This run uses the ASAP7 PDK with modified .lib files. The gates' delay, capacitance and power values were changed, so the results differ from those of the original ASAP7. The other PDK files (.lef, .gds, wire RC) are unchanged.

==> config.mk <==
export PLATFORM = asap7
export DESIGN_NAME = iz_param_loader_flat
export DESIGN_NICKNAME = d
export VERILOG_FILES = /design/src/rtl/iz_loader_pkg.sv /design/src/rtl/iz_param_loader_if.sv /design/src/rtl/iz_loader_timer.sv /design/src/rtl/iz_param_loader.sv /design/src/flat_wrapper.sv
export SDC_FILE = /design/constraint.sdc
export NUM_CORES = 1
export LEC_CHECK = 0
export BC_NLDM_LIB_FILES = /design/modified/asap7sc7p5t_AO_RVT_FF_nldm_211120.lib /design/modified/asap7sc7p5t_INVBUF_RVT_FF_nldm_220122.lib /design/modified/asap7sc7p5t_OA_RVT_FF_nldm_211120.lib /design/modified/asap7sc7p5t_SIMPLE_RVT_FF_nldm_211120.lib /design/modified/asap7sc7p5t_SEQ_RVT_FF_nldm_220123.lib
export BUFFER_PORTS_ARGS = -buffer_cell BUFx2_ASAP7_75t_R
export CAP_MARGIN = 0
export CELL_PAD_IN_SITES_DETAIL_PLACEMENT = 0
export CELL_PAD_IN_SITES_GLOBAL_PLACEMENT = 1
export CORE_MARGIN = 1.2
export CORE_UTILIZATION = 43
export CORNER = BC
export CTS_CLUSTER_DIAMETER = 30
export CTS_CLUSTER_SIZE = 12
export DETAILED_ROUTE_END_ITERATION = 7
export PLACE_DENSITY_LB_ADDON = 0.1
export REMOVE_ABC_BUFFERS = 1
export SLEW_MARGIN = 20
export SYNTH_ARGS = -nofsm -noshare
export SYNTH_HDL_FRONTEND = slang
export SYNTH_SLANG_ARGS = --single-unit
==> constraint.sdc <==
# times in ps, capacitances in fF
create_clock -name clk -period 319 [get_ports clk]
set_input_delay 15.95 -clock clk [delete_from_list [all_inputs] [get_ports clk]]
set_output_delay 15.95 -clock clk [all_outputs]
set_load 2 [all_outputs]
==> src/rtl/iz_loader_pkg.sv <==
// Shared types and constants for the Izhikevich parameter loader:
// FSM states, frame header, timeout length and reset-default parameters.
package iz_loader_pkg;

  typedef enum logic [1:0] {
    IDLE,
    PAYLOAD,
    CKSUM
  } state_t;

  localparam logic [7:0]  HEADER         = 8'hA5;
  localparam int          TIMEOUT_CYCLES = 1024;
  localparam int          PAYLOAD_LEN    = 8;
  localparam int          NUM_PARAMS     = PAYLOAD_LEN / 2;

  // Regular-spiking neuron, fixed-point scale 64
  localparam logic [15:0] DEF_A = 16'h0001;
  localparam logic [15:0] DEF_B = 16'h000D;
  localparam logic [15:0] DEF_C = 16'hEFC0;
  localparam logic [15:0] DEF_D = 16'h0200;

  function automatic logic [15:0] default_param(input int idx);
    case (idx)
      0:       return DEF_A;
      1:       return DEF_B;
      2:       return DEF_C;
      default: return DEF_D;
    endcase
  endfunction

endpackage

==> src/rtl/iz_param_loader_if.sv <==
// Configuration byte bus in, committed neuron parameters and status out.
// The loader takes the slave modport; the configuration host takes master.
interface iz_param_loader_if;
  logic [7:0]  cfg_data;
  logic        cfg_valid;
  logic [15:0] param_a;
  logic [15:0] param_b;
  logic [15:0] param_c;
  logic [15:0] param_d;
  logic        params_ready;
  logic        busy;
  logic        load_error;
  logic [7:0]  load_count;

  modport master (
    output cfg_data, cfg_valid,
    input  param_a, param_b, param_c, param_d,
    input  params_ready, busy, load_error, load_count
  );

  modport slave (
    input  cfg_data, cfg_valid,
    output param_a, param_b, param_c, param_d,
    output params_ready, busy, load_error, load_count
  );
endinterface

==> src/rtl/iz_loader_timer.sv <==
// Inter-byte idle counter; expired flags the idle edge on which the count
// would reach CYCLES-1, so the FSM aborts on that same edge.
import iz_loader_pkg::*;

module iz_loader_timer #(
  parameter int CYCLES = TIMEOUT_CYCLES,
  localparam int W     = $clog2(CYCLES)
) (
  input  logic clk,
  input  logic reset_n,
  input  logic clear,
  input  logic run,
  output logic expired
);

  logic [W-1:0] count_reg;

  always_ff @(posedge clk or negedge reset_n) begin
    if (!reset_n) begin
      count_reg <= '0;
    end else if (clear || !run) begin
      count_reg <= '0;
    end else begin
      count_reg <= count_reg + W'(1);
    end
  end

  assign expired = run && !clear && (count_reg == W'(CYCLES - 2));

endmodule

==> src/rtl/iz_param_loader.sv <==
// Framed configuration loader: HEADER, 8 payload bytes, XOR checksum;
// parameters are committed atomically only when the checksum matches.
import iz_loader_pkg::*;

module iz_param_loader (
  input  logic             clk,
  input  logic             reset_n,
  iz_param_loader_if.slave bus
);

  state_t      state_reg;
  logic [2:0]  idx_reg;
  logic [7:0]  xor_reg;
  logic [7:0]  shadow_reg  [PAYLOAD_LEN];
  logic [15:0] shadow_word [NUM_PARAMS];
  logic [15:0] param_reg   [NUM_PARAMS];
  logic        valid_set_reg;
  logic        params_ready_reg;
  logic        busy_reg;
  logic        load_error_reg;
  logic [7:0]  load_count_reg;
  logic        timer_run;
  logic        timer_expired;

  assign timer_run = (state_reg != IDLE);

  iz_loader_timer #(
    .CYCLES (TIMEOUT_CYCLES)
  ) u_timer (
    .clk     (clk),
    .reset_n (reset_n),
    .clear   (bus.cfg_valid),
    .run     (timer_run),
    .expired (timer_expired)
  );

  // Payload is big-endian per parameter: a_hi a_lo b_hi b_lo ...
  generate
    for (genvar gi = 0; gi < NUM_PARAMS; gi++) begin : g_word
      assign shadow_word[gi] = {shadow_reg[2*gi], shadow_reg[2*gi+1]};
    end
  endgenerate

  always_ff @(posedge clk or negedge reset_n) begin
    if (!reset_n) begin
      state_reg        <= IDLE;
      idx_reg          <= '0;
      xor_reg          <= '0;
      valid_set_reg    <= 1'b0;
      params_ready_reg <= 1'b0;
      busy_reg         <= 1'b0;
      load_error_reg   <= 1'b0;
      load_count_reg   <= '0;
      for (int i = 0; i < PAYLOAD_LEN; i++) shadow_reg[i] <= '0;
      for (int i = 0; i < NUM_PARAMS; i++) param_reg[i] <= default_param(i);
    end else begin
      load_error_reg <= 1'b0;
      unique case (state_reg)
        IDLE: begin
          if (bus.cfg_valid && bus.cfg_data == HEADER) begin
            state_reg        <= PAYLOAD;
            idx_reg          <= '0;
            xor_reg          <= HEADER;
            params_ready_reg <= 1'b0;
            busy_reg         <= 1'b1;
          end
        end
        PAYLOAD: begin
          if (bus.cfg_valid) begin
            shadow_reg[idx_reg] <= bus.cfg_data;
            xor_reg             <= xor_reg ^ bus.cfg_data;
            idx_reg             <= idx_reg + 3'd1;
            if (idx_reg == 3'(PAYLOAD_LEN - 1)) state_reg <= CKSUM;
          end else if (timer_expired) begin
            state_reg        <= IDLE;
            busy_reg         <= 1'b0;
            load_error_reg   <= 1'b1;
            params_ready_reg <= valid_set_reg;
          end
        end
        CKSUM: begin
          if (bus.cfg_valid) begin
            state_reg <= IDLE;
            busy_reg  <= 1'b0;
            if (bus.cfg_data == xor_reg) begin
              for (int i = 0; i < NUM_PARAMS; i++) param_reg[i] <= shadow_word[i];
              valid_set_reg    <= 1'b1;
              params_ready_reg <= 1'b1;
              load_count_reg   <= load_count_reg + 8'd1;
            end else begin
              load_error_reg   <= 1'b1;
              params_ready_reg <= valid_set_reg;
            end
          end else if (timer_expired) begin
            state_reg        <= IDLE;
            busy_reg         <= 1'b0;
            load_error_reg   <= 1'b1;
            params_ready_reg <= valid_set_reg;
          end
        end
        default: begin
          state_reg <= IDLE;
          busy_reg  <= 1'b0;
        end
      endcase
    end
  end

  assign bus.param_a      = param_reg[0];
  assign bus.param_b      = param_reg[1];
  assign bus.param_c      = param_reg[2];
  assign bus.param_d      = param_reg[3];
  assign bus.params_ready = params_ready_reg;
  assign bus.busy         = busy_reg;
  assign bus.load_error   = load_error_reg;
  assign bus.load_count   = load_count_reg;

endmodule

==> src/flat_wrapper.sv <==
// flat-port wrapper written by rule: the top's interface ports become plain ports
module iz_param_loader_flat 
  (clk, reset_n, bus_cfg_data, bus_cfg_valid, bus_param_a, bus_param_b, bus_param_c, bus_param_d, bus_params_ready, bus_busy, bus_load_error, bus_load_count);
  iz_param_loader_if bus_i ();
  input  logic clk;
  input  logic reset_n;
  input wire logic [$bits(bus_i.cfg_data)-1:0] bus_cfg_data;
  input wire logic [$bits(bus_i.cfg_valid)-1:0] bus_cfg_valid;
  output wire logic [$bits(bus_i.param_a)-1:0] bus_param_a;
  output wire logic [$bits(bus_i.param_b)-1:0] bus_param_b;
  output wire logic [$bits(bus_i.param_c)-1:0] bus_param_c;
  output wire logic [$bits(bus_i.param_d)-1:0] bus_param_d;
  output wire logic [$bits(bus_i.params_ready)-1:0] bus_params_ready;
  output wire logic [$bits(bus_i.busy)-1:0] bus_busy;
  output wire logic [$bits(bus_i.load_error)-1:0] bus_load_error;
  output wire logic [$bits(bus_i.load_count)-1:0] bus_load_count;
  assign bus_i.cfg_data = bus_cfg_data;
  assign bus_i.cfg_valid = bus_cfg_valid;
  assign bus_param_a = bus_i.param_a;
  assign bus_param_b = bus_i.param_b;
  assign bus_param_c = bus_i.param_c;
  assign bus_param_d = bus_i.param_d;
  assign bus_params_ready = bus_i.params_ready;
  assign bus_busy = bus_i.busy;
  assign bus_load_error = bus_i.load_error;
  assign bus_load_count = bus_i.load_count;
  iz_param_loader u_core (.clk(clk), .reset_n(reset_n), .bus(bus_i));
endmodule
==> asap7_excerpts/config.mk <==
# From asap7/config.mk (excerpt)
# A value set with ?= is a default, which the design's own settings replace.
export DONT_USE_CELLS          = *x1p*_ASAP7* *xp*_ASAP7*
export DONT_USE_CELLS          += SDF* ICG*
export IO_PLACER_H             ?= M4
export IO_PLACER_V             ?= M5
export MIN_ROUTING_LAYER       ?= M2
export MIN_CLK_ROUTING_LAYER   ?= M4
export MAX_ROUTING_LAYER       ?= M7
==> asap7_excerpts/tech.lef <==
# From asap7/lef/asap7_tech_1x_201209.lef (excerpt)
LAYER M2
  TYPE ROUTING ;
  DIRECTION HORIZONTAL ;
  WIDTH 0.018 ;
  PITCH 0.045 0.036 ;
END M2
LAYER M3
  TYPE ROUTING ;
  DIRECTION VERTICAL ;
  PITCH 0.036 ;
  WIDTH 0.018 ;
END M3
LAYER M4
  TYPE ROUTING ;
  DIRECTION HORIZONTAL ;
  PITCH 0.048 ;
  WIDTH 0.024 ;
END M4
LAYER M5
  TYPE ROUTING ;
  DIRECTION VERTICAL ;
  PITCH 0.048 ;
  WIDTH 0.024 ;
END M5
LAYER M6
  TYPE ROUTING ;
  DIRECTION HORIZONTAL ;
  PITCH 0.064 ;
  WIDTH 0.032 ;
END M6
LAYER M7
  TYPE ROUTING ;
  DIRECTION VERTICAL ;
  PITCH 0.064 ;
  WIDTH 0.032 ;
  TYPE ROUTING ;
  DIRECTION VERTICAL ;
END M7
# From asap7/lef/asap7sc7p5t_28_R_1x_220121a.lef (excerpt)
SITE asap7sc7p5t
  CLASS CORE ;
  SIZE 0.054 BY 0.270 ;
END asap7sc7p5t
==> asap7_excerpts/setRC.tcl <==
# From asap7/setRC.tcl (excerpt)
# kohm/um and fF/um, for estimates until the routed wires are extracted.
set_layer_rc -layer M2 -resistance 4.62311E-02 -capacitance 1.84542E-01
set_layer_rc -layer M3 -resistance 3.63251E-02 -capacitance 1.53955E-01
set_layer_rc -layer M4 -resistance 2.03083E-02 -capacitance 1.89434E-01
set_layer_rc -layer M5 -resistance 1.93005E-02 -capacitance 1.71593E-01
set_layer_rc -layer M6 -resistance 1.18619E-02 -capacitance 1.76146E-01
set_layer_rc -layer M7 -resistance 1.25311E-02 -capacitance 1.47030E-01
set_wire_rc -signal -resistance 3.23151E-02 -capacitance 1.73323E-01
set_wire_rc -clock -resistance 5.13971E-02 -capacitance 1.44549E-01
==> asap7_excerpts/modified/cells.lib <==
/* modified .lib (not the original values) */
/* Excerpt of the modified library that the flow read. Cells: for some kinds of gate, the type with
   the most total area after synthesis of the first run. It also covers part of the worst setup path
   after synthesis of the first run. Some of that path's arcs have their delay table, with only the
   index points near the path's slews and loads. Of an arc's conditions, only those that set its
   delay on the path are kept. The other tables are samples, cut to their first index points. Units
   and nominal conditions, the same in each file, are given once. Everything else is left out. */
/* /design/modified/asap7sc7p5t_AO_RVT_FF_nldm_211120.lib (modified) */
library (asap7sc7p5t_AO_RVT_FF_nldm_211120) {
  delay_model : table_lookup;
  capacitive_load_unit (1,ff);
  leakage_power_unit : "1pW";
  time_unit : "1ps";
  voltage_unit : "1V";
  nom_voltage : 0.77;
  lu_table_template (delay_template_7x7_x1) {
    variable_1 : input_net_transition;
    variable_2 : total_output_net_capacitance;
  }
  power_lut_template (power_template_7x7_x1) {
    variable_1 : input_transition_time;
    variable_2 : total_output_net_capacitance;
  }
  cell (AOI21x1_ASAP7_75t_R) {
    area : 0.11664;
    leakage_power () {
      value : 88.8719;
    }
    pin (Y) {
      direction : output;
      function : "(!A1 * !B) + (!A2 * !B)";
      timing () {
        related_pin : "A1";
        timing_sense : negative_unate;
        timing_type : combinational;
        cell_rise (delay_template_7x7_x1) {
          index_1 ("5, 10, 20");
          index_2 ("0.36, 0.72, 1.44");
          values ( \
            "6.744, 7.91494, 10.146", \
            "7.80644, 9.10816, 11.3779", \
            "9.26002, 10.7589, 13.4349" \
          );
        }
      }
      internal_power () {
        related_pin : "B";
        when : "(!A1 * !A2)";
        rise_power (power_template_7x7_x1) {
          index_1 ("5, 10, 20");
          index_2 ("0.36, 0.72");
          values ( \
            "0.431984, 0.438344", \
            "0.424714, 0.428243", \
            "0.43036, 0.431622" \
          );
        }
      }
    }
    pin (A1) {
      direction : input;
      capacitance : 1.25219;
      rise_capacitance : 1.23551;
      fall_capacitance : 1.25219;
    }
    pin (A2) {
      direction : input;
      capacitance : 1.10067;
      rise_capacitance : 1.09973;
      fall_capacitance : 1.10067;
    }
    pin (B) {
      direction : input;
      capacitance : 1.25404;
      rise_capacitance : 1.25404;
      fall_capacitance : 1.25152;
    }
  }
}
/* /design/modified/asap7sc7p5t_INVBUF_RVT_FF_nldm_220122.lib (modified) */
library (asap7sc7p5t_INVBUF_RVT_FF_nldm_211120) {
  lu_table_template (delay_template_7x7_x1) {
    variable_1 : input_net_transition;
    variable_2 : total_output_net_capacitance;
  }
  cell (BUFx3_ASAP7_75t_R) {
    area : 0.08748;
    leakage_power () {
      value : 260.93;
    }
    pin (Y) {
      direction : output;
      function : "A";
      timing () {
        related_pin : "A";
        timing_sense : positive_unate;
        timing_type : combinational;
        cell_fall (delay_template_7x7_x1) {
          index_1 ("10, 20");
          index_2 ("2.88, 5.76, 11.52");
          values ( \
            "21.8691, 25.7168, 32.5322", \
            "26.2434, 30.0983, 36.9319" \
          );
        }
      }
    }
    pin (A) {
      direction : input;
      capacitance : 0.908502;
      rise_capacitance : 0.908309;
      fall_capacitance : 0.908502;
    }
  }
  cell (INVx1_ASAP7_75t_R) {
    area : 0.04374;
    leakage_power () {
      value : 43.0534;
    }
    pin (Y) {
      direction : output;
      function : "!A";
      timing () {
        related_pin : "A";
        timing_sense : negative_unate;
        timing_type : combinational;
        cell_fall (delay_template_7x7_x1) {
          index_1 ("10, 20, 40");
          index_2 ("2.88, 5.76");
          values ( \
            "18.9874, 30.0176", \
            "23.9794, 35.4862", \
            "31.2195, 45.5073" \
          );
        }
      }
    }
    pin (A) {
      direction : input;
      capacitance : 0.676879;
      rise_capacitance : 0.676841;
      fall_capacitance : 0.676879;
    }
  }
}
/* /design/modified/asap7sc7p5t_OA_RVT_FF_nldm_211120.lib (modified) */
library (asap7sc7p5t_OA_RVT_FF_nldm_211120) {
  lu_table_template (delay_template_7x7_x1) {
    variable_1 : input_net_transition;
    variable_2 : total_output_net_capacitance;
  }
  cell (OA21x2_ASAP7_75t_R) {
    area : 0.10206;
    leakage_power () {
      value : 170.486;
    }
    pin (Y) {
      direction : output;
      function : "(A1 * B) + (A2 * B)";
      timing () {
        related_pin : "B";
        timing_sense : positive_unate;
        timing_type : combinational;
        when : "(A1 * !A2)";
        cell_rise (delay_template_7x7_x1) {
          index_1 ("20, 40");
          index_2 ("1.44, 2.88, 5.76");
          values ( \
            "22.15, 25.1284, 30.256", \
            "25.4042, 28.4604, 33.6643" \
          );
        }
      }
    }
    pin (A1) {
      direction : input;
      capacitance : 0.828598;
      rise_capacitance : 0.817561;
      fall_capacitance : 0.828598;
    }
    pin (A2) {
      direction : input;
      capacitance : 0.868977;
      rise_capacitance : 0.868977;
      fall_capacitance : 0.868884;
    }
    pin (B) {
      direction : input;
      capacitance : 0.85267;
      rise_capacitance : 0.85267;
      fall_capacitance : 0.843198;
    }
  }
}
/* /design/modified/asap7sc7p5t_SIMPLE_RVT_FF_nldm_211120.lib (modified) */
library (asap7sc7p5t_SIMPLE_RVT_FF_nldm_250407) {
  lu_table_template (delay_template_7x7) {
    variable_1 : input_net_transition;
    variable_2 : total_output_net_capacitance;
  }
  power_lut_template (power_template_7x7) {
    variable_1 : input_transition_time;
    variable_2 : total_output_net_capacitance;
  }
  cell (AND2x2_ASAP7_75t_R) {
    area : 0.08748;
    cell_leakage_power : 146.223;
    leakage_power () {
      value : 146.223;
    }
    pin (Y) {
      direction : output;
      function : "(A * B)";
      timing () {
        related_pin : "A";
        timing_sense : positive_unate;
        timing_type : combinational;
        cell_rise (delay_template_7x7) {
          index_1 ("5, 10");
          index_2 ("1.44, 2.88, 5.76");
          values ( \
            "23.0159, 26.9569, 33.7552", \
            "24.5521, 28.4894, 35.2787" \
          );
        }
      }
      internal_power () {
        related_pin : "B";
        rise_power (power_template_7x7) {
          index_1 ("5, 10");
          index_2 ("1.44, 2.88, 5.76");
          values ( \
            "0.814238, 0.841429, 0.8676", \
            "0.801926, 0.825693, 0.854512" \
          );
        }
      }
    }
    pin (A) {
      direction : input;
      capacitance : 0.678632;
      rise_capacitance : 0.678632;
      fall_capacitance : 0.665083;
    }
    pin (B) {
      direction : input;
      capacitance : 0.692413;
      rise_capacitance : 0.691367;
      fall_capacitance : 0.692413;
    }
  }
  cell (NAND2x1_ASAP7_75t_R) {
    area : 0.08748;
    cell_leakage_power : 146.046;
    leakage_power () {
      value : 146.046;
    }
    pin (Y) {
      direction : output;
      function : "(!A) + (!B)";
      timing () {
        related_pin : "B";
        timing_sense : negative_unate;
        timing_type : combinational;
        cell_rise (delay_template_7x7) {
          index_1 ("5, 10, 20");
          index_2 ("0.72, 1.44");
          values ( \
            "9.28212, 12.385", \
            "11.6278, 14.7754", \
            "14.9688, 19.1316" \
          );
        }
      }
    }
    pin (A) {
      direction : input;
      capacitance : 1.31636;
      rise_capacitance : 1.31636;
      fall_capacitance : 1.27528;
    }
    pin (B) {
      direction : input;
      capacitance : 1.31827;
      rise_capacitance : 1.31631;
      fall_capacitance : 1.31827;
    }
  }
  cell (NOR2x1_ASAP7_75t_R) {
    area : 0.08748;
    cell_leakage_power : 89.9109;
    leakage_power () {
      value : 89.9109;
    }
    pin (Y) {
      direction : output;
      function : "(!A * !B)";
      timing () {
        related_pin : "A";
        timing_sense : negative_unate;
        timing_type : combinational;
        cell_rise (delay_template_7x7) {
          index_1 ("5, 10");
          index_2 ("0.72, 1.44");
          values ( \
            "10.0221, 12.8124", \
            "11.8222, 14.7016" \
          );
        }
      }
    }
    pin (A) {
      direction : input;
      capacitance : 1.52522;
      rise_capacitance : 1.47385;
      fall_capacitance : 1.52522;
    }
    pin (B) {
      direction : input;
      capacitance : 1.54587;
      rise_capacitance : 1.54587;
      fall_capacitance : 1.54312;
    }
  }
  cell (OR4x1_ASAP7_75t_R) {
    area : 0.10206;
    cell_leakage_power : 122.922;
    leakage_power () {
      value : 122.922;
    }
    pin (Y) {
      direction : output;
      function : "(A) + (B) + (C) + (D)";
      timing () {
        related_pin : "D";
        timing_sense : positive_unate;
        timing_type : combinational;
        cell_fall (delay_template_7x7) {
          index_1 ("10, 20");
          index_2 ("0.72, 1.44, 2.88");
          values ( \
            "30.476, 33.8117, 39.266", \
            "32.2232, 35.568, 41.0221" \
          );
        }
      }
    }
    pin (A) {
      direction : input;
      capacitance : 0.801455;
      rise_capacitance : 0.801455;
      fall_capacitance : 0.799564;
    }
    pin (B) {
      direction : input;
      capacitance : 0.748647;
      rise_capacitance : 0.734616;
      fall_capacitance : 0.748647;
    }
    pin (C) {
      direction : input;
      capacitance : 0.747047;
      rise_capacitance : 0.731593;
      fall_capacitance : 0.747047;
    }
    pin (D) {
      direction : input;
      capacitance : 0.76914;
      rise_capacitance : 0.752337;
      fall_capacitance : 0.76914;
    }
  }
  cell (TIEHIx1_ASAP7_75t_R) {
    area : 0.04374;
    cell_leakage_power : 1.15025;
    leakage_power () {
      value : 1.15025;
    }
    pin (H) {
      direction : output;
      function : "1";
    }
  }
  cell (XNOR2x1_ASAP7_75t_R) {
    area : 0.17496;
    cell_leakage_power : 147.466;
    leakage_power () {
      value : 147.466;
    }
    pin (Y) {
      direction : output;
      function : "(A * B) + (!A * !B)";
      timing () {
        related_pin : "A";
        timing_sense : non_unate;
        timing_type : combinational;
        cell_rise (delay_template_7x7) {
          index_1 ("5, 10, 20");
          index_2 ("0.72, 1.44");
          values ( \
            "7.48753, 9.48822", \
            "9.07137, 11.0344", \
            "11.5722, 14.0057" \
          );
        }
      }
    }
    pin (A) {
      direction : input;
      capacitance : 2.03428;
      rise_capacitance : 1.98026;
      fall_capacitance : 2.03428;
    }
    pin (B) {
      direction : input;
      capacitance : 2.05608;
      rise_capacitance : 2.03879;
      fall_capacitance : 2.05608;
    }
  }
}
/* /design/modified/asap7sc7p5t_SEQ_RVT_FF_nldm_220123.lib (modified) */
library (asap7sc7p5t_SEQ_RVT_FF_nldm_220123) {
  lu_table_template (delay_template_7x7) {
    variable_1 : input_net_transition;
    variable_2 : total_output_net_capacitance;
  }
  power_lut_template (passive_power_template_7x1) {
    variable_1 : input_transition_time;
  }
  cell (DFFASRHQNx1_ASAP7_75t_R) {
    area : 0.37908;
    leakage_power () {
      value : 209.738;
    }
    pin (QN) {
      direction : output;
      function : "IQN";
      timing () {
        related_pin : "CLK";
        timing_sense : non_unate;
        timing_type : rising_edge;
        cell_rise (delay_template_7x7) {
          index_1 ("5, 10");
          index_2 ("0.72, 1.44, 2.88");
          values ( \
            "53.5687, 58.6899, 67.1428", \
            "55.7656, 60.9014, 69.3584" \
          );
        }
      }
    }
    pin (CLK) {
      direction : input;
      capacitance : 0.739633;
      rise_capacitance : 0.739633;
      fall_capacitance : 0.739348;
      internal_power () {
        when : "(!D * !RESETN * !SETN * !QN)";
        rise_power (passive_power_template_7x1) {
          index_1 ("5, 10");
          values ( \
            "0.3345, 0.32966" \
          );
        }
      }
    }
    pin (D) {
      direction : input;
      capacitance : 0.916441;
      rise_capacitance : 0.916441;
      fall_capacitance : 0.912151;
    }
    pin (RESETN) {
      direction : input;
      capacitance : 1.18028;
      rise_capacitance : 1.18028;
      fall_capacitance : 1.17645;
    }
    pin (SETN) {
      direction : input;
      capacitance : 1.71176;
      rise_capacitance : 1.7083;
      fall_capacitance : 1.71176;
    }
    ff (IQN,IQNN) {
      clear : "!SETN";
      clocked_on : "CLK";
      next_state : "!D";
      preset : "!RESETN";
    }
  }
}
# results with the modified .lib
# --- Cells and area after synthesis of the first run, for the excerpt's cell types ---
synth_cells_by_type:
  columns: ["lib_cell", "count", "area_um2"]
  rows:
  - ["DFFASRHQNx1", 163, 61.790]
  - ["AOI21x1", 68, 7.932]
  - ["AND2x2", 69, 6.036]
  - ["OA21x2", 50, 5.103]
  - ["NAND2x1", 52, 4.549]
  - ["INVx1", 88, 3.849]
  - ["NOR2x1", 32, 2.799]
  - ["BUFx3", 19, 1.662]
  - ["XNOR2x1", 9, 1.575]
  - ["OR4x1", 14, 1.429]
  - ["TIEHIx1", 1, 0.044]
  - ["other types (22)", 128, 13.049]
  - ["all cells", 693, 109.817]

# --- Slew, load and delay along the worst setup path after synthesis of the first run ---
# No wires, ideal clock.
synth_launch:
  path_kind: "flip-flop to flip-flop"
  launch_clk_at_ps: 0.0
synth_path_arcs:
  columns: ["lib_cell", "pins", "edge_in_out", "input_slew_ps", "fanout", "load_cap_fF", "cell_delay_ps"]
  rows:
  - ["DFFASRHQNx1", "CLK->QN", "rise->rise", 0.0, 3, 2.22, 61.0]
  - ["INVx1", "A->Y", "rise->fall", 33.8, 7, 5.19, 39.7]
  - ["OR3x1", "A->Y", "fall->fall", 52.7, 1, 0.91, 34.0]
  - ["BUFx3", "A->Y", "fall->fall", 12.2, 8, 6.44, 27.5]
  - ["OR4x1", "D->Y", "fall->fall", 19.7, 1, 0.91, 33.1]
  - ["BUFx3", "A->Y", "fall->fall", 13.5, 8, 10.23, 32.5]
  - ["BUFx6f", "A->Y", "fall->fall", 28.3, 10, 9.59, 31.0]
  - ["NAND2x1", "B->Y", "fall->rise", 17.3, 1, 0.85, 14.8]
  - ["OA21x2", "B->Y", "rise->rise", 25.4, 1, 0.92, 21.9]
synth_path_end:
  t_arrival_ps: 295.5
  t_required_ps: 297.4
  setup_slack_ps: 1.9

# results with the modified .lib
==> results of run 1 <==
synthesized netlist by cell type:
cell,number,share of area
AND3x2,1,0.00093
OAI22x1,4,0.0053
OR4x1,14,0.013
OR3x1,10,0.0080
AOI22x1,1,0.0013
BUFx2,15,0.010
AO21x1,28,0.022
OAI21x1,9,0.0096
BUFx6f,6,0.0080
OR5x1,3,0.0032
AND5x1,1,0.0011
OA21x2,50,0.046
NOR2x2,1,0.0013
BUFx3,19,0.015
DFFASRHQNx1,163,0.56
INVx3,1,0.00066
INVx1,88,0.035
XOR2x2,1,0.0015
TIEHIx1,1,0.00040
AOI21x1,68,0.072
AND2x2,69,0.055
BUFx4f,7,0.0074
AO221x1,1,0.0013
NAND2x1,52,0.041
OA211x2,5,0.0053
AND4x1,3,0.0028
XNOR2x1,9,0.014
INVx2,1,0.00053
NOR2x1,32,0.025
OR2x2,5,0.0040
AO32x1,2,0.0021
AND3x1,17,0.014
XNOR2x2,6,0.0088
report_power, final:
| group | leakage, nW | switching (mW) | internal (mW) | total [mW] |
|---|---|---|---|---|
| registers | 22.4 | 0.0275 | 0.658 | 0.686 |
| clock network | 8.48 | 0.434 | 0.512 | 0.946 |
| logic | 88.3 | 0.115 | 0.0931 | 0.208 |
worst min path at each step:
stage / start / to / slack [ps] / cells past startpoint
2_1_floorplan: reset_n / u_core.bus.param_a[0] / -21 / 0
6_report: reset_n / u_core.bus.param_d[11] / 4 / 6
5_1_grt: bus_cfg_valid / u_core.bus.busy / 4 / 5
3_3_place_gp: reset_n / u_core.bus.param_d[11] / 45 / 1
4_1_cts: bus_cfg_valid / u_core.state_reg[1] / 4 / 5
3_5_place_dp: reset_n / u_core.bus.param_d[11] / 44 / 1
logic make-up (layout without fill, tap and decap cells):
group                     count (synthesis)  in the layout
DFF                                     163            163
AOI/OAI and AO/OA                       168            168
and+or+nand+nor                         208            208
xor gates and xnor gates                 16             16
other                                     1            163
buffers and inverters                   137            284
layout by cell type (no fill, tap or decap), types with 9 or more instances in the layout:
cell type / n
AND2x2: 69
AND3x1: 17
AO21x1: 28
AOI21x1: 68
BUFx10: 17
BUFx2: 112
BUFx3: 37
BUFx6f: 11
DFFASRHQNx1: 163
INVx1: 88
NAND2x1: 52
NOR2x1: 32
OA21x2: 50
OAI21x1: 9
OR3x1: 10
OR4x1: 14
TIEHIx1: 163
XNOR2x1: 9
per-layer routing:
metal | up-vias | track usage | share of wire
M7 | - | 0 | 0
M6 | 0 | 0 | 0
M5 | 0 | 0.0182 | 0.023
M4 | 73 | 0.0199 | 0.070
M3 | 353 | 0.162 | 0.51
M2 | 4030 | 0.194 | 0.40
M1 | 2625 | - | -
what timing repair did:
action | CTS | global route
setup endpoints to repair | 0 | 17
endpoints found under the hold margin | 159 | 24
hold buffers | 25 | 1
cell type report:
class,count,area share
Clock buffer,20,0.0264
Clock inverter,12,0.0166
Inverter,90,0.0294
Multi-Input combinational cell,392,0.292
Sequential cell,163,0.456
Tap cell,116,0.0249
Tie cell,163,0.0526
Timing Repair Buffer,162,0.102
through the flow:
| step | total power [mW] | hold slack [ps] | setup TNS, ps | cells |
|---|---|---|---|---|
| floorplan | 0.815 | -21.4 | -20403 | 808 |
| global placement | 0.898 | 44.6 | 0 | 1059 |
| detailed placement | 0.899 | 44.2 | 0 | 1059 |
| CTS | 1.85 | 3.82 | 0 | 1116 |
| global route | 1.89 | 4.09 | -2.21 | 1118 |
| finish | 1.84 | 4.10 | 0 | 1118 |
critical path, delay by kind of cell, from the launching register on:
kind	cells	cell delay, ps
xor gates and xnor gates	1	23
DFF	1	76
and+or+nand+nor	3	106
buffers and inverters	2	70
AOI/OAI and AO/OA	1	14
==> flow_metrics.env, run 1 <==
export IMPL_seq_area_um2=61.8
export IMPL_utilization=0.544
export IMPL_cp_start_kind="register"
export IMPL_crit_reg2reg_capture="u_core.bus.param_a[0]"
export IMPL_critical_path_class="register to register"
export IMPL_crit_start="u_core.xor_reg[0]"
export IMPL_dr_pass1_iters=3
export IMPL_finalSetupViolations=0
export IMPL_setup_ws_ps=2.63
export IMPL_cts_buffer_depth=2
export IMPL_multiInputGateArea_um2=39.6
export IMPL_first_iter_violations=133
export IMPL_dp_slack_ps=12.2
export IMPL_maxCapViolCount=0
export IMPL_grt_max_degree=74
export IMPL_drt_wl_total_mm=2.19
export IMPL_fillers=1338
export IMPL_r2r_slack_ps=3
export IMPL_grt_usage=0.0805
export IMPL_endpoint_kind="register"
export IMPL_fin_area_um2=136
export IMPL_slew_headroom=0.663
export IMPL_postCtsSetupBuffers=0
export IMPL_initial_core_util=0.440
export IMPL_ys_seq_elements=163
export IMPL_synth_comb_area_leader="simple AND/OR/NAND/NOR gates"
export IMPL_nets=1000
export IMPL_die_height_um=18.4
export IMPL_io_pins=86
export IMPL_yosys_warnings=1
export IMPL_viasPerCell=6.33
export IMPL_wl_per_cell_um=1.96
export IMPL_clk_latency_ps=106
export IMPL_hold_path_class="input pin to asynchronous set/reset pin"
export IMPL_wl_m4_um=153
export IMPL_grt_pass1_vias=6683
export IMPL_final_setup_skew_ps=8.16
export IMPL_grt_pass1_wl_mm=3.53
export IMPL_cts_root_buf="BUFx4"
export IMPL_synth_cell_types=33
export IMPL_tightest_slew_ps=108
export IMPL_max_freq_ghz=3.16
export IMPL_crit_chain="XNOR2x1, OR4x1, BUFx3, NOR2x1, AND4x2, BUFx10, AOI21x1"
export IMPL_status="complete, no violations"
export IMPL_synthSimpleGateAreaFrac=0.170
export IMPL_rsz0062_at_grt="yes"
export IMPL_max_stage_delay_ps=76
export IMPL_p_leak_nw=119
export IMPL_largest_register_ff_count=64
export IMPL_synth_seq_area_share=0.563
export IMPL_cp_required_ps=411
export IMPL_vias=7081
export IMPL_crit_path_top_delay_cell="DFFASRHQNx1"
export IMPL_final_hold_viol_count=0
export IMPL_clk_pin_slew_ps=24
export IMPL_synth_area_um2=110
export IMPL_antennaDiodeCount=0
export IMPL_drc=0
export IMPL_m3WireLength_mm=1.11
export IMPL_reg2reg_from="u_core.xor_reg[0]"
export IMPL_numClockSinks=163
export IMPL_syn_instance_count=693
export IMPL_critPathMaxFanout=26
export IMPL_gp_congestion=0.542
export IMPL_wirelength_m2_um=875
export IMPL_htreeDepth=4
export IMPL_core_um2=249
export IMPL_reg2regPathDepth=7
export IMPL_period_needed_ps=316
export IMPL_crit_end="u_core.bus.param_a[0]"
export IMPL_synth_xor_xnor_area_share=0.0246
export IMPL_cts_made_buffers=17
export IMPL_postPlaceCellArea_um2=127
export IMPL_finalCritPeriodShare=0.992
export IMPL_port_buffers=85
export IMPL_cts_tree="built"
export IMPL_area_growth_syn_to_layout_pct=23.5
export IMPL_hpwl_mm=1.49
export IMPL_antenna_left=0
export IMPL_grt_overflow=0
export IMPL_dieArea_um2=338
export IMPL_synth_fa_ha_area_frac=0
export IMPL_synth_compound_area_frac=0.166
export IMPL_powerDensity_nw_per_um2=13600
export IMPL_num_rows=58
export IMPL_drv_slew=0
export IMPL_vdd_drop_max_mv=5.70
export IMPL_die_x_um=18.4
export IMPL_syn_avg_cell_area_um2=0.158
export IMPL_final_layout_size_suffix_gt1_frac=0.336
export IMPL_critPathArrivalTime_ps=409
(Power assumes the default switching activity.)
==> inputs of run 2 (changes only) <==
--- a/config.mk
+++ b/config.mk
@@ -17,6 +17,7 @@
 export CTS_CLUSTER_SIZE = 12
 export DETAILED_ROUTE_END_ITERATION = 7
 export PLACE_DENSITY_LB_ADDON = 0.1
+export RECOVER_POWER = 100
 export REMOVE_ABC_BUFFERS = 1
 export SLEW_MARGIN = 20
 export SYNTH_ARGS = -nofsm -noshare
==> constraint.sdc (replaced) <==
# times in ps, capacitances in fF
create_clock -name clk -period 319 [get_ports clk]
set_input_delay 15.95 -clock clk [delete_from_list [all_inputs] [get_ports clk]]
set_output_delay 15.95 -clock clk [all_outputs]
set_load 10 [all_outputs]
# results with the modified .lib
==> run 2 against run 1 <==
  * Combinational power is essentially flat
  * Clock power hardly changed
  * Design area down 0.69%
  * Die area is the same
  * Highest routed layer unchanged
  * Worst hold slack improved by 3.8 ps
  * Clock skew about the same
  * Register-to-register slack hardly changed
  * Critical path depth stayed put
  * Count of clock-buffer cells in the layout unchanged
==> flow_metrics.env, run 2 (synthesis results as in run 1) <==
export IMPL_cts_root_buf="BUFx4"
export IMPL_max_stage_delay_ps=76
export IMPL_finalCritPeriodShare=0.991
export IMPL_crit_reg2reg_capture="u_core.bus.param_a[0]"
export IMPL_reg2regPathDepth=7
export IMPL_final_setup_skew_ps=8.18
export IMPL_wirelength_m2_um=878
export IMPL_utilization=0.540
export IMPL_crit_start="u_core.xor_reg[0]"
export IMPL_gp_congestion=0.542
export IMPL_critPathBufInv=2
export IMPL_hold_path_class="input pin to register"
export IMPL_hpwl_mm=1.49
export IMPL_endpoint_kind="register"
export IMPL_initial_core_util=0.440
export IMPL_slew_headroom=0.267
export IMPL_tightest_slew_ps=234
export IMPL_r2r_slack_ps=3
export IMPL_critPathArrivalTime_ps=408
export IMPL_grt_max_degree=74
export IMPL_reg2reg_from="u_core.xor_reg[0]"
export IMPL_grt_pass1_wl_mm=3.53
export IMPL_wl_per_cell_um=1.96
export IMPL_drt_wl_total_mm=2.19
export IMPL_io_pins=86
export IMPL_nets=1000
export IMPL_cp_start_kind="register"
export IMPL_hold_worst_slack_ps=7.85
export IMPL_area_growth_syn_to_layout_pct=22.6
export IMPL_wl_m4_um=151
export IMPL_period_needed_ps=316
export IMPL_critical_path_top_delay_family="simple AND/OR/NAND/NOR gates"
export IMPL_antenna_left=0
export IMPL_num_rows=58
export IMPL_vias=7053
export IMPL_clk_pin_slew_ps=23
export IMPL_cts_made_buffers=17
export IMPL_first_iter_violations=150
export IMPL_final_hold_viol_count=0
export IMPL_finalSetupViolations=0
export IMPL_drv_slew=0
export IMPL_largest_register_ff_count=64
export IMPL_clk_latency_ps=106
export IMPL_critical_path_class="register to register"
export IMPL_max_freq_ghz=3.16
export IMPL_worst_path_stages=7
export IMPL_critPathMaxFanout=26
export IMPL_viasPerCell=6.31
export IMPL_status="complete, no violations"
export IMPL_cts_buffer_depth=2
export IMPL_p_leak_nw=117
export IMPL_final_cell_mix="163 x DFFASRHQNx1, 163 x TIEHIx1, 122 x BUFx2, 89 x INVx1, 69 x AND2x2"
export IMPL_numClockSinks=163
export IMPL_vdd_drop_max_mv=5.70
export IMPL_die_height_um=18.4
export IMPL_cp_required_ps=411
export IMPL_grt_overflow=0
export IMPL_antennaDiodeCount=0
export IMPL_drc=0
export IMPL_dieArea_um2=338
export IMPL_m3WireLength_mm=1.11
export IMPL_hold_depth=5
export IMPL_cts_tree="built"
export IMPL_grt_usage=0.0805
export IMPL_crit_end="u_core.bus.param_a[0]"
export IMPL_postCtsSetupBuffers=0
export IMPL_port_buffers=85
export IMPL_final_layout_size_suffix_gt1_frac=0.335
export IMPL_crit_chain="XNOR2x1, OR4x1, BUFx3, NOR2x1, AND4x2, BUFx10, AOI21x1"
export IMPL_grt_pass1_vias=6683
export IMPL_die_x_um=18.4
export IMPL_core_um2=249
export IMPL_rsz0062_at_grt="yes"
export IMPL_maxCapViolCount=0
export IMPL_htreeDepth=4
export IMPL_crit_path_top_delay_cell="DFFASRHQNx1"
export IMPL_powerDensity_nw_per_um2=13700
export IMPL_dr_pass1_iters=3
[run 2: stage by stage]
stage / instance area, um^2 / power, mW / instances / setup WS (ps) / setup TNS (ps)
floorplan: 112 / 0.822 / 808 / -233 / -20409
detailed placement: 127 / 0.906 / 1059 / 12.2 / 0
finish: 135 / 1.84 / 1118 / 2.83 / 0
global route: 135 / 1.89 / 1118 / -2.21 / -14.6
CTS: 135 / 1.85 / 1116 / 5.66 / 0
global placement: 127 / 0.905 / 1059 / 16.5 / 0
[run 2: how the worst min path moves through the flow]
stage	slack (ps)	end	from
CTS	4	u_core.state_reg[1]	bus_cfg_valid
detailed placement	44	u_core.bus.param_d[11]	reset_n
global placement	45	u_core.bus.param_d[11]	reset_n
global route	4	u_core.bus.busy	bus_cfg_valid
floorplan	-21	u_core.bus.param_a[0]	reset_n
finish	8	u_core.shadow_reg[52]	bus_cfg_data[4]
[run 2: report_power, final]
group | internal, mW | switching [mW] | leakage (nW)
sequential | 0.659 | 0.0274 | 22.4
clock | 0.511 | 0.434 | 8.48
combinational | 0.0871 | 0.121 | 85.7
total | 1.26 | 0.583 | 117
[run 2: timing repair]
item,CTS,global route
endpoints found under the setup margin,0,17
hold buffers,25,1
endpoints found under the hold margin,159,24
[run 2: cell type report]
class / instances / area [um^2]
clock buffer: 20 / 3.59
clock inverter: 12 / 2.25
fill: 1345 / 115
inverter: 90 / 3.97
multi-input combinational: 392 / 39.6
sequential: 163 / 61.8
tap: 116 / 3.38
tie: 163 / 7.13
timing repair buffer: 162 / 13.0
[run 2: metal layers]
metal,share of wire,vias to the layer above,track usage
M2,0.40,4021,0.194
M7,0,-,0
M5,0.022,0,0.0182
M1,-,2625,-
M4,0.069,69,0.0199
M6,0,0,0
M3,0.51,338,0.162
[run 2: worst reg2reg max path, stage delays in order, from the launching register on]
cell	delay [ps]
DFFASRHQNx1	76
XNOR2x1	23
OR4x1	37
BUFx3	28
NOR2x1	14
AND4x2	56
BUFx10	44
AOI21x1	30
==> inputs of run 3 (changes only) <==
--- a/config.mk
+++ b/config.mk
@@ -16,9 +16,11 @@
 export CTS_CLUSTER_DIAMETER = 30
 export CTS_CLUSTER_SIZE = 12
 export DETAILED_ROUTE_END_ITERATION = 7
+export MAX_ROUTING_LAYER = M5
 export PLACE_DENSITY_LB_ADDON = 0.1
-export RECOVER_POWER = 100
+export RECOVER_POWER = 50
 export REMOVE_ABC_BUFFERS = 1
+export SKIP_CTS_REPAIR_TIMING = 1
 export SLEW_MARGIN = 20
 export SYNTH_ARGS = -nofsm -noshare
 export SYNTH_HDL_FRONTEND = slang
# results with the modified .lib
==> run 3 against run 2 <==
  * Die area stayed put
  * First-iteration DRC count rose by 1.3%
  * Worst setup slack gained 1.4 ps
  * Flip-flop and latch count did not move
  * Via count rose by 0.85%
  * Final cell count about the same
  * Register-to-register slack is essentially flat
  * Highest routed layer unchanged
  * Largest power group unchanged
  * Global-route usage up 2.1 points
  * Sequential power is essentially flat
  * Wire length grew 0.55%
  * Design area up 0.37%
  * Critical endpoint is now u_core.bus.load_count[7]
==> flow_metrics.env, run 3 (synthesis results as in run 1) <==
export IMPL_status="complete, no violations"
export IMPL_gp_congestion=0.590
export IMPL_final_hold_viol_count=0
export IMPL_wl_per_cell_um=1.97
export IMPL_critPathBufInv=1
export IMPL_reg2regPathDepth=6
export IMPL_hold_depth=5
export IMPL_largest_register_ff_count=64
export IMPL_dp_slack_ps=11.3
export IMPL_endpoint_kind="register"
export IMPL_initial_core_util=0.440
export IMPL_hpwl_mm=1.48
export IMPL_fillers=1346
export IMPL_viasPerCell=6.36
export IMPL_area_growth_syn_to_layout_pct=23.1
export IMPL_cp_start_kind="register"
export IMPL_tightest_slew_ps=250
export IMPL_first_iter_violations=152
export IMPL_crit_chain="XNOR2x1, OR4x1, OR5x2, BUFx6f, OR3x1, XNOR2x2"
export IMPL_drv_slew=0
export IMPL_critical_path_class="register to register"
export IMPL_finalSetupViolations=0
export IMPL_numClockSinks=163
export IMPL_hold_path_class="input pin to register"
export IMPL_multiInputGateArea_um2=39.6
export IMPL_p_sw_frac=0.316
export IMPL_critPathArrivalTime_ps=400
export IMPL_powerDensity_nw_per_um2=13700
export IMPL_dieArea_um2=338
export IMPL_cts_tree="built"
export IMPL_antenna_left=0
export IMPL_grt_max_degree=79
export IMPL_htreeDepth=4
export IMPL_cp_required_ps=404
export IMPL_grt_overflow=0
export IMPL_critPathMaxFanout=21
export IMPL_io_pins=86
export IMPL_dp_cells=1059
export IMPL_vdd_drop_max_mv=5.44
export IMPL_rsz0062_at_grt="no"
export IMPL_clk_latency_ps=106
export IMPL_internal_power_mw=1.27
export IMPL_period_needed_ps=315
export IMPL_die_height_um=18.4
export IMPL_cts_made_buffers=17
export IMPL_antennaDiodeCount=0
export IMPL_drc=0
export IMPL_final_setup_skew_ps=9.91
export IMPL_setup_ws_ps=4.24
export IMPL_max_stage_delay_ps=76
export IMPL_vias=7113
export IMPL_cts_root_buf="BUFx4"
export IMPL_crit_path_top_delay_cell="DFFASRHQNx1"
export IMPL_utilization=0.542
export IMPL_drt_wl_total_mm=2.20
export IMPL_max_freq_ghz=3.18
export IMPL_slew_headroom=0.218
export IMPL_die_x_um=18.4
export IMPL_final_layout_size_suffix_gt1_frac=0.336
export IMPL_port_buffers=85
export IMPL_dr_pass1_iters=3
export IMPL_critical_path_top_delay_family="simple AND/OR/NAND/NOR gates"
export IMPL_p_leak_nw=119
export IMPL_core_um2=249
export IMPL_finalCritPeriodShare=0.987
export IMPL_nets=1001
export IMPL_grt_pass1_wl_mm=3.45
export IMPL_p_clk_frac=0.516
export IMPL_grt_usage=0.102
export IMPL_maxCapViolCount=0
export IMPL_combPwrFrac=0.113
export IMPL_cts_buffer_depth=2
export IMPL_netSwitchingPower_uw=585
export IMPL_grt_pass1_vias=6566
export IMPL_final_cells=1119
export IMPL_clk_pin_slew_ps=23
export IMPL_seq_area_um2=61.8
export IMPL_worst_path_stages=6
export IMPL_seqPwrFrac=0.371
export IMPL_final_cell_mix="163 x DFFASRHQNx1, 163 x TIEHIx1, 117 x BUFx2, 88 x INVx1, 69 x AND2x2"
export IMPL_num_rows=58
export IMPL_total_power_mw=1.85
==> run 3: worst register-to-register path: cells and delay by family, from the launching register on <==
family / cells / stage delay [ps]
simple gates: 3 / 136
flops: 1 / 76
xor+xnor: 2 / 46
buf+inv: 1 / 38
==> run 3: routing by layer <==
| metal | GRT usage | routed length [um] |
|---|---|---|
| M6 | - | 0 |
| M3 | 0.152 | 1080 |
| M7 | - | 0 |
| M2 | 0.191 | 922 |
| M5 | 0.0209 | 64 |
| M4 | 0.0193 | 132 |
==> run 3: power by group through the flow <==
stage	clock network, mW	registers (mW)	logic [mW]
after detailed placement	0	0.706	0.199
final	0.954	0.687	0.210
after global routing	0.988	0.689	0.219
after floorplan	0	0.714	0.108
after CTS	0.963	0.686	0.200
after global placement	0	0.706	0.199
==> run 3: through the flow <==
stage	hold WS (ps)	setup TNS, ps	instance area (um^2)
after global routing	2.11	0	135
after detailed placement	44.3	0	127
after CTS	-71.7	0	133
final	5.05	0	135
after floorplan	-21.4	-20409	112
after global placement	44.6	0	127
==> run 3: final timing paths <==
kind / startpoint / to / slack [ps]
max: u_core.xor_reg[6] / u_core.bus.load_count[7] / 4
min: bus_cfg_valid / u_core.bus.busy / 5
max reg2reg: u_core.xor_reg[6] / u_core.bus.load_count[7] / 4
min reg2reg: u_core.shadow_reg[34] / u_core.bus.param_b[2] / 52
max in group asynchronous: reset_n / u_core.bus.param_b[3] / 138
min in group asynchronous: reset_n / u_core.bus.param_b[2] / 14
==> run 3: final cells by class <==
| type | count | share of cell area |
|---|---|---|
| Clock buffer | 20 | 0.0269 |
| Clock inverter | 12 | 0.0166 |
| Inverter | 90 | 0.0294 |
| Multi-Input combinational cell | 392 | 0.293 |
| Sequential cell | 163 | 0.457 |
| Tap cell | 116 | 0.0250 |
| Tie cell | 163 | 0.0527 |
| Timing Repair Buffer | 163 | 0.0993 |
